File: src/rtl/mlsu_pkg.sv
// Shared types and default constants for the matrix load/store unit control path.
package mlsu_pkg;

  // Default dispatcher geometry: unit 0 = load, unit 1 = store.
  localparam int unsigned MlsuDispNrUnits   = 2;
  localparam int unsigned MlsuDispDepth     = 4;
  localparam int unsigned MlsuDispDataWidth = 128;
  localparam int unsigned MlsuDispMaxIssued = 8;

  // Index of a downstream execution unit.
  typedef logic [$clog2(MlsuDispNrUnits)-1:0] mlsu_unit_id_t;

  // Per-unit queue occupancy (0..Depth inclusive).
  typedef logic [$clog2(MlsuDispDepth+1)-1:0] mlsu_occ_t;

endpackage

File: src/rtl/mlsu_dispatch_fifo.sv
// Single-clock descriptor queue for one execution unit. No pass-through:
// a push into a full queue is dropped even if the same cycle pops.
module mlsu_dispatch_fifo #(
  parameter int unsigned Depth     = 4,
  parameter int unsigned DataWidth = 128,
  localparam int unsigned PtrW     = $clog2(Depth),
  localparam int unsigned CntW     = $clog2(Depth + 1)
) (
  input  logic                 clk_i,
  input  logic                 rst_i,
  input  logic                 push_i,
  input  logic [DataWidth-1:0] data_i,
  input  logic                 pop_i,
  input  logic                 flush_i,
  output logic [DataWidth-1:0] data_o,
  output logic                 full_o,
  output logic                 empty_o,
  output logic [CntW-1:0]      count_o
);

  logic [DataWidth-1:0] r_mem [Depth];
  logic [PtrW-1:0]      r_wptr;
  logic [PtrW-1:0]      r_rptr;
  logic [CntW-1:0]      r_count;

  logic w_push;
  logic w_pop;

  assign full_o  = (r_count == CntW'(Depth));
  assign empty_o = (r_count == '0);
  assign w_push  = push_i & ~full_o & ~flush_i;
  assign w_pop   = pop_i & ~empty_o;
  assign data_o  = r_mem[r_rptr];
  assign count_o = r_count;

  // Pointer and occupancy bookkeeping; flush discards every stored entry.
  always_ff @(posedge clk_i) begin
    // NOTE: sequential state uses non-blocking assignments so every register
    // samples pre-edge values, independent of statement order.
    if (rst_i) begin
      r_wptr  <= '0;
      r_rptr  <= '0;
      r_count <= '0;
    end else if (flush_i) begin
      r_wptr  <= '0;
      r_rptr  <= '0;
      r_count <= '0;
    end else begin
      if (w_push) r_wptr <= r_wptr + PtrW'(1);
      if (w_pop)  r_rptr <= r_rptr + PtrW'(1);
      case ({w_push, w_pop})
        2'b10:   r_count <= r_count + CntW'(1);
        2'b01:   r_count <= r_count - CntW'(1);
        default: r_count <= r_count;
      endcase
    end
  end

  // Payload storage; write only, so it maps onto plain RAM/flops.
  always_ff @(posedge clk_i) begin
    // NOTE: the storage array has no reset; validity is tracked solely by
    // r_count, so stale words are never observed as valid data.
    if (w_push) r_mem[r_wptr] <= data_i;
  end

endmodule

File: src/rtl/mlsu_ctrl_dispatch.sv
// Control-descriptor dispatcher: routes descriptors from the matrix control
// machine into per-unit queues, limits outstanding descriptors per unit,
// enforces barrier ordering and supports flushing of queued work.
module mlsu_ctrl_dispatch
  import mlsu_pkg::*;
#(
  parameter int unsigned NrUnits   = MlsuDispNrUnits,
  parameter int unsigned Depth     = MlsuDispDepth,
  parameter int unsigned DataWidth = MlsuDispDataWidth,
  parameter int unsigned MaxIssued = MlsuDispMaxIssued,
  localparam int unsigned UnitW    = $clog2(NrUnits),
  localparam int unsigned OccW     = $clog2(Depth + 1)
) (
  input  logic                              clk_i,
  input  logic                              rst_i,
  input  logic                              in_valid_i,
  output logic                              in_ready_o,
  input  logic [DataWidth-1:0]              in_data_i,
  input  logic [UnitW-1:0]                  in_unit_i,
  input  logic                              in_barrier_i,
  output logic                              update_o,
  output logic [NrUnits-1:0]                out_valid_o,
  input  logic [NrUnits-1:0]                out_ready_i,
  output logic [NrUnits-1:0][DataWidth-1:0] out_data_o,
  input  logic [NrUnits-1:0]                done_i,
  input  logic                              flush_i,
  output logic [NrUnits-1:0][OccW-1:0]      occ_o,
  output logic                              idle_o,
  output logic                              err_o
);

  localparam int unsigned IssW = $clog2(MaxIssued + 1);

  logic [IssW-1:0]    r_issued [NrUnits];
  logic               r_err;

  logic [NrUnits-1:0] w_full;
  logic [NrUnits-1:0] w_empty;
  logic [NrUnits-1:0] w_push;
  logic [NrUnits-1:0] w_pop;
  logic [NrUnits-1:0] w_unit_idle;
  logic [NrUnits-1:0] w_err_evt;
  logic               w_target_ok;
  logic               w_target_full;
  logic               w_others_idle;

  // Decode the target unit: does it exist, is it full, and are all other units idle.
  always_comb begin
    // NOTE: every combinational output gets a default first, so no path
    // through the loop can leave it unassigned and infer a latch.
    w_target_ok   = 1'b0;
    w_target_full = 1'b0;
    w_others_idle = 1'b1;
    for (int u = 0; u < NrUnits; u++) begin
      if (in_unit_i == UnitW'(u)) begin
        w_target_ok   = 1'b1;
        w_target_full = w_full[u];
      end else if (!w_unit_idle[u]) begin
        w_others_idle = 1'b0;
      end
    end
  end

  // Ready never looks at in_valid_i; a barrier only waits on the other units.
  assign in_ready_o = ~flush_i & w_target_ok & ~w_target_full &
                      (~in_barrier_i | w_others_idle);
  assign update_o   = in_valid_i & in_ready_o;
  assign idle_o     = &w_unit_idle;
  assign err_o      = r_err;

  for (genvar g = 0; g < NrUnits; g++) begin : g_unit
    assign w_push[g]      = update_o & (in_unit_i == UnitW'(g));
    assign out_valid_o[g] = ~w_empty[g] & (r_issued[g] < IssW'(MaxIssued));
    assign w_pop[g]       = out_valid_o[g] & out_ready_i[g];
    assign w_unit_idle[g] = w_empty[g] & (r_issued[g] == '0);
    assign w_err_evt[g]   = done_i[g] & ~w_pop[g] & (r_issued[g] == '0);

    mlsu_dispatch_fifo #(
      .Depth     (Depth),
      .DataWidth (DataWidth)
    ) u_fifo (
      .clk_i   (clk_i),
      .rst_i   (rst_i),
      .push_i  (w_push[g]),
      .data_i  (in_data_i),
      .pop_i   (w_pop[g]),
      .flush_i (flush_i),
      .data_o  (out_data_o[g]),
      .full_o  (w_full[g]),
      .empty_o (w_empty[g]),
      .count_o (occ_o[g])
    );
  end

  // Track descriptors handed to each unit but not yet reported done.
  always_ff @(posedge clk_i) begin
    if (rst_i) begin
      for (int u = 0; u < NrUnits; u++) r_issued[u] <= '0;
    end else begin
      for (int u = 0; u < NrUnits; u++) begin
        case ({w_pop[u], done_i[u]})
          2'b10:   r_issued[u] <= r_issued[u] + IssW'(1);
          2'b01:   if (r_issued[u] != '0) r_issued[u] <= r_issued[u] - IssW'(1);
          default: r_issued[u] <= r_issued[u];
        endcase
      end
    end
  end

  // Sticky flag for a completion pulse that matches no outstanding descriptor.
  always_ff @(posedge clk_i) begin
    if (rst_i)           r_err <= 1'b0;
    else if (|w_err_evt) r_err <= 1'b1;
  end

endmodule
File: config.mk
export PLATFORM = asap7
export DESIGN_NAME = mlsu_ctrl_dispatch
export DESIGN_NICKNAME = d
export VERILOG_FILES = /design/src/rtl/mlsu_pkg.sv /design/src/rtl/mlsu_dispatch_fifo.sv /design/src/rtl/mlsu_ctrl_dispatch.sv
export SDC_FILE = /design/constraint.sdc
export NUM_CORES = 1
export LEC_CHECK = 0
export ABC_AREA = 1
export BUFFER_PORTS_ARGS = -buffer_cell BUFx2_ASAP7_75t_R
export CAP_MARGIN = 25
export CORE_UTILIZATION = 45
export CORNER = WC
export CTS_CLUSTER_SIZE = 14
export DETAILED_ROUTE_END_ITERATION = 16
export GPL_ROUTABILITY_DRIVEN = 1
export HOLD_SLACK_MARGIN = 10.0
export PLACE_DENSITY_LB_ADDON = 0.05
export SYNTH_ARGS = -nofsm -noshare
export SYNTH_HDL_FRONTEND = slang
export SYNTH_SLANG_ARGS = --single-unit
File: constraint.sdc
# times in ps, capacitances in fF
create_clock -name clk_i -period 659 [get_ports clk_i]
set_input_delay 131.8 -clock clk_i [delete_from_list [all_inputs] [get_ports clk_i]]
set_output_delay 131.8 -clock clk_i [all_outputs]
set_load 5 [all_outputs]
==> impl_metrics.yaml, run 1 <==
status:
  status: "complete, but fails checks"
  violations: "setup timing"
synth:
  ys_seq_area_frac: 0.464
  ys_ff_latch: 1051
  ys_types: 28
  syn_avg_cell_area_um2: 0.133
  synthesis.area_um2: 660
  yosys_warnings: 1
  syn_nets: 5104
  syn_inst: 4965
grt:
  grt-ovfl-total: 0
  grt_pass1_wl_mm: 23.7
  track_usage: 0.116
  grt_max_degree: 67
  first_global_vias: 39702
sta:
  setup_viol: 142
  skew_ps: 17.4
  hold_violations: 0
  max_freq_ghz: 1.47
  slew_headroom: 0.484
  period_minus_slack_ps: 678
  whs_ps: 25.5
  slew_violations: 0
  setup_ws_ps: -19.1
  worst_pin_slew_ps: 165
  fin_setup_tns_ps: -797
  rsz0062_at_grt: "yes"
  fin_crit_sh: 1.03
place:
  routabilityCongestion: 0.544
  io_buffers: 405
  hpwlAfterDp_mm: 9.74
floorplan:
  io_pins: 406
  die_w_um: 40.3
  core_um2: 1460
  dieArea_um2: 1620
  rows: 141
  start_util: 0.454
  fp.dieH_um: 40.3
setup_path:
  cp_max_fo: 6
  worstSetupPathType: "reg2out"
  crit_arrival_ps: 546
  cpMostUsedCell: "BUFx12f"
  endpoint_kind: "output port"
  r2r_cells: 10
  r2r-end: "g_unit[0].u_fifo.r_mem[1][114]$_DFFE_PP_"
  crit_slowest_cell: "DFFHQNx3"
  cp-start-kind: "flop"
  crit_chain: "BUFx12f, BUFx12f, BUFx6f, BUFx12f, AO21x1, AO21x1, NAND2x1, BUFx3"
  critPathRequiredTime_ps: 527
  slowest_delay_ps: 117
  timing.rr.start: "r_issued[1][2]$_DFFE_PP_"
  reg2reg_slack_ps: 40
finish:
  antenna_cells: 0
  final_cell_mix: "AO21x1 (1286), DFFHQNx1 (1047), NAND2x1 (1041)"
  area_growth_pct: 12.5
  drive_above_1_share: 0.301
  n_fill_cell: 7479
  nets: 5473
  seqCellArea_um2: 307
  multiInputGateArea_um2: 319
  layout_commonest_cell: "AO21x1"
  fin_util: 0.510
hold_path:
  min_path_cells: 2
  hold_path.class: "in2reg"
  min_to: "g_unit[0].u_fifo.r_mem[2][22]$_DFFE_PP_"
  min_from: "in_data_i[22]"
clock_tree:
  clk_latency_ps: 157
  clk_path_buf_depth: 3
  path_clk_slew_ps: 20
  cts_buffers: 85
  cts_tree: "built"
  cts_sinks: 1051
  cts.root.buffer_cell: "BUFx8"
  htreeDepth: 3
drt:
  drc: 0
  drtIter0Drc: 792
  post_drt_wl_per_cell_um: 2.91
  vias_per_cell: 8.00
  dr.pass1.iters: 4
  totalWireLength_mm: 16.6
  vias: 45586
  ant_nets: 0
power_and_ir_drop:
  leakage_nw: 10600
  powerDensity_nw_per_um2: 6400
  ir_worst_vdd_mv: 3.90
flow_run:
  maxCapViolations: 0
[Yosys cell counts, drive strengths merged]
| library cell | number | area share |
|---|---|---|
| NOR2 | 284 | 0.038 |
| NAND2 | 1052 | 0.14 |
| DFFHQN | 1051 | 0.46 |
| AO21 | 1286 | 0.17 |
| OR3 | 5 | 0.00066 |
| OR4 | 2 | 0.00031 |
| OAI21 | 12 | 0.0021 |
| AND2 | 8 | 0.0011 |
| OR2 | 2 | 0.00027 |
| XOR2 | 7 | 0.0017 |
| OAI22 | 2 | 0.00044 |
| FA | 1 | 0.00031 |
| BUF | 395 | 0.050 |
| AND3 | 12 | 0.0016 |
| AOI21 | 7 | 0.0012 |
| OA21 | 786 | 0.12 |
| NOR3 | 4 | 0.00097 |
| NAND3 | 9 | 0.0026 |
| INV | 40 | 0.0028 |
[worst max-delay path, delay by kind of cell, from the launching register on]
family | cells | cell delay, ps
buf+inv | 5 | 176
compound gates | 2 | 67
flops | 1 | 117
simple gates | 1 | 25
[worst max-delay path by stage]
| stage | from | slack, ps | end |
|---|---|---|---|
| floorplan | in_unit_i | 60 | g_unit[1].u_fifo.r_mem[3][116]$_DFFE_PP_ |
| global placement | in_unit_i | 32 | g_unit[0].u_fifo.r_mem[1][114]$_DFFE_PP_ |
| detailed placement | in_unit_i | 26 | g_unit[0].u_fifo.r_mem[1][113]$_DFFE_PP_ |
| CTS | flop | -27 | out_data_o[94] |
| global route | flop | -41 | out_data_o[134] |
| finish | flop | -19 | out_data_o[60] |
[stage by stage]
| step | std cells | power (mW) | setup WS (ps) | instance area [um^2] |
|---|---|---|---|---|
| floorplan | 4965 | 3.18 | 60.0 | 660 |
| global placement | 5505 | 3.50 | 31.5 | 686 |
| CTS | 5675 | 4.77 | -27.1 | 735 |
| detailed placement | 5505 | 3.50 | 26.2 | 686 |
| finish | 5701 | 4.76 | -19.1 | 743 |
| global route | 5701 | 4.90 | -41.3 | 743 |
[metal layers]
layer  wire (um)  up-vias  global-route usage
M4          1310      375              0.0245
M5           424        4              0.0225
M6             0        0                   0
M7             0        -                   0
M1             -    17335                   -
M2          7400    25754               0.304
M3          7460     2118               0.219
[power breakdown]
group	leakage, nW	internal (mW)	switching (mW)
logic	6560	0.747	0.740
clock network	607	0.680	0.554
registers	3450	1.88	0.142
[final cells by class]
cell class                      count  share of cell area
Tap cell                          353              0.0139
Clock inverter                      8             0.00302
Multi-Input combinational cell   3479               0.430
Inverter                           40             0.00351
Timing Repair inverter              4            0.000491
Clock buffer                       93              0.0357
Sequential cell                  1051               0.413
Timing Repair Buffer              673               0.100
[sequential cells by signal (all words and copies together) (netlist names), named ones only]
register / flops
g_unit.u_fifo.r_mem: 1024
r_issued: 8
g_unit.u_fifo.count_o: 6
g_unit.u_fifo.r_rptr: 4
g_unit.u_fifo.r_wptr: 4
err_o: 1
[timing repair]
item                                    CTS  global route
cloned                                   38            17
pin swaps                                62            82
endpoints found under the hold margin     2             1
endpoints found under the setup margin  258           258
gates resized for setup                 412           121
setup buffers                            31             8
hold buffers                              1             1
[logic make-up after synthesis]
group                    Yosys count  share of synthesized area
AO/OA/AOI/OAI                   2093                      0.296
XOR/XNOR                           7                    0.00170
adder cells (fa/ha/maj)            1                   0.000309
buffers and inverters            435                     0.0526
flip-flops                      1051                      0.464
AND/OR/NAND/NOR                 1378                      0.186
No activity file was read; power rests on OpenSTA's default activity.
==> inputs of run 2 (changes only) <==
--- a/config.mk
+++ b/config.mk
@@ -5,7 +5,7 @@
 export SDC_FILE = /design/constraint.sdc
 export NUM_CORES = 1
 export LEC_CHECK = 0
-export ABC_AREA = 1
+export ABC_AREA = 0
 export BUFFER_PORTS_ARGS = -buffer_cell BUFx2_ASAP7_75t_R
 export CAP_MARGIN = 25
 export CORE_UTILIZATION = 45
==> impl_metrics.yaml, run 2 <==
status:
  status: "complete, but fails checks"
  violations: "slew limit, setup timing"
place:
  hpwlAfterDp_mm: 11.1
  routabilityCongestion: 0.552
  io_buffers: 405
drt:
  drc: 0
  ant_nets: 0
  totalWireLength_mm: 18.7
  vias: 52091
  post_drt_wl_per_cell_um: 2.86
  vias_per_cell: 7.95
  dr.pass1.iters: 4
  drtIter0Drc: 1315
synth:
  ys_seq_area_frac: 0.432
  ys_types: 39
  synth.area.top_cells: "DFFHQNx1 (43%), AO21x1 (19%), NOR2x1 (9.6%)"
  async_reset_ff_frac: 0
  synthFlopType: "DFFHQNx1"
  synthTopCellsByCount: "AO21x1 (1524), DFFHQNx1 (1051), INVx1 (797)"
  syn_nets: 6000
  syn_inst: 5861
  ys_ff_latch: 1051
  synth_top_area_frac: 0.432
  synth_top_area_cell: "DFFHQNx1"
  syn_avg_cell_area_um2: 0.121
  yosys_warnings: 1
  synthesis.area_um2: 710
  synth_most_common_cell: "AO21x1"
finish:
  drive_above_1_share: 0.196
  area_growth_pct: 11.4
  largest_reg_flops: 1024
  regMostFlops: "g_unit.u_fifo.r_mem"
  n_fill_cell: 8311
  antenna_cells: 0
  layout_commonest_cell: "AO21x1"
  nets: 6311
  multiInputGateArea_um2: 326
  final_cell_mix: "AO21x1 (1506), DFFHQNx1 (1047), INVx1 (795)"
  seqCellArea_um2: 307
sta:
  hold_violations: 0
  slew_headroom: -0.0387
  slew_violations: 13
  setup_ws_ps: -45.6
  period_minus_slack_ps: 705
  worst_pin_slew_ps: 332
  whs_ps: 25.6
  setup_viol: 239
  fin_crit_sh: 1.07
  max_freq_ghz: 1.42
  skew_ps: 15.6
  rsz0062_at_grt: "yes"
power_and_ir_drop:
  switching_share: 0.287
  ir_worst_vdd_mv: 1.94
  internal_power_mw: 2.92
  leakage_nw: 11000
  total_power_mw: 4.11
  power.share.clock: 0.301
  powerDensity_nw_per_um2: 5190
  switching_power_mw: 1.18
  combPwrFrac: 0.244
  pwr-share-seq: 0.454
grt:
  track_usage: 0.121
  busiest_layer: "M2"
  grt_util_m3: 0.235
  use_m2: 0.309
  grt_max_degree: 74
  grt_pass1_wl_mm: 26.8
  grt_use_m4: 0.0301
  grt-ovfl-total: 0
  first_global_vias: 45225
floorplan:
  io_pins: 406
  dieArea_um2: 1740
  core_um2: 1560
  fp.dieH_um: 41.7
  rows: 146
  start_util: 0.454
  die_w_um: 41.7
clock_tree:
  htreeDepth: 3
  cts_sinks: 1051
  cts.root.buffer_cell: "BUFx8"
  clk_latency_ps: 155
  cts_tree: "built"
  path_clk_slew_ps: 20
  cts_buffers: 85
  clk_path_buf_depth: 3
setup_path:
  timing.rr.start: "g_unit[1].u_fifo.count_o[0]$_SDFFE_PP0P_"
  reg2reg_slack_ps: 21
  crit_slowest_cell: "DFFHQNx3"
  crit_arrival_ps: 573
  endpoint_kind: "output port"
  cp-start-kind: "flop"
  crit_chain: "BUFx16f, BUFx10, NOR2x1, AO21x1, AO21x1, BUFx2"
  slowest_delay_ps: 127
  worstSetupPathType: "reg2out"
  critPathRequiredTime_ps: 527
  path_buf_inv: 3
  cpMostUsedCell: "AO21x1"
  r2r-end: "g_unit[0].u_fifo.r_mem[2][79]$_DFFE_PP_"
  cp_top_family: "buffers and inverters"
  cp_max_fo: 23
  r2r_cells: 9
hold_path:
  min_path_cells: 2
  hold_path.class: "in2reg"
  min_from: "in_data_i[89]"
  min_to: "g_unit[1].u_fifo.r_mem[0][89]$_DFFE_PP_"
flow_run:
  maxCapViolations: 0
run 2: layout make-up:
type                    instances  share of cell area
inverters                     797              0.0443
multi-input cells            3492               0.413
repair buffers                742               0.106
clock inverters                 6             0.00136
repair inverters                3            0.000350
well taps                     366              0.0135
clock buffers                  93              0.0342
flip-flops and latches       1051               0.388
run 2: how the worst max path moves through the flow:
stage / endpoint / slack, ps / cells past startpoint
2_1_floorplan: update_o / 103 / 7
3_3_place_gp: g_unit[0].u_fifo.r_mem[2][125]$_DFFE_PP_ / 55 / 7
3_5_place_dp: g_unit[0].u_fifo.r_mem[0][53]$_DFFE_PP_ / 51 / 7
4_1_cts: out_data_o[204] / -35 / 7
5_1_grt: out_data_o[36] / -64 / 6
6_report: out_data_o[36] / -46 / 6
run 2: repair_timing:
action                                  in CTS  in global routing
cloned                                      32                 43
hold buffers                                 0                  0
setup buffers                               21                 27
pin swaps                                   46                 31
resized for setup                          400                244
endpoints found under the setup margin     256                257
run 2: per-layer routing:
metal	part of all wire	vias up	routed length (um)
M6	0	0	0
M2	0.43	28890	8050
M7	0	-	0
M3	0.46	2688	8560
M4	0.090	376	1680
M5	0.024	0	451
M1	-	20137	-
run 2: metrics by stage:
step | instance area (um^2) | setup TNS (ps) | cells | worst slack (ps) | utilization
6_report | 791 | -5180 | 6550 | -45.6 | 0.505
5_1_grt | 791 | -11617 | 6550 | -64.0 | 0.505
4_1_cts | 775 | -5559 | 6480 | -34.9 | 0.495
3_5_place_dp | 728 | 0 | 6329 | 51.2 | 0.465
3_3_place_gp | 728 | 0 | 6329 | 54.5 | 0.465
2_1_floorplan | 710 | 0 | 5861 | 103 | -
run 2: power by group through the flow:
stage,registers (mW),clock network (mW),logic [mW]
floorplan,1.90,0,0.734
global placement,1.91,0,0.956
detailed placement,1.91,0,0.956
CTS,1.87,1.25,0.990
global route,1.87,1.30,1.05
finish,1.87,1.24,1.00
run 2: logic make-up after synthesis:
kind of cell,synth area share
AOI/OAI and AO/OA,0.239
and+or+nand+nor,0.217
buffers and inverters,0.111
DFF,0.432
xor gates and xnor gates,0.00135
adders and majority gates,0.000287
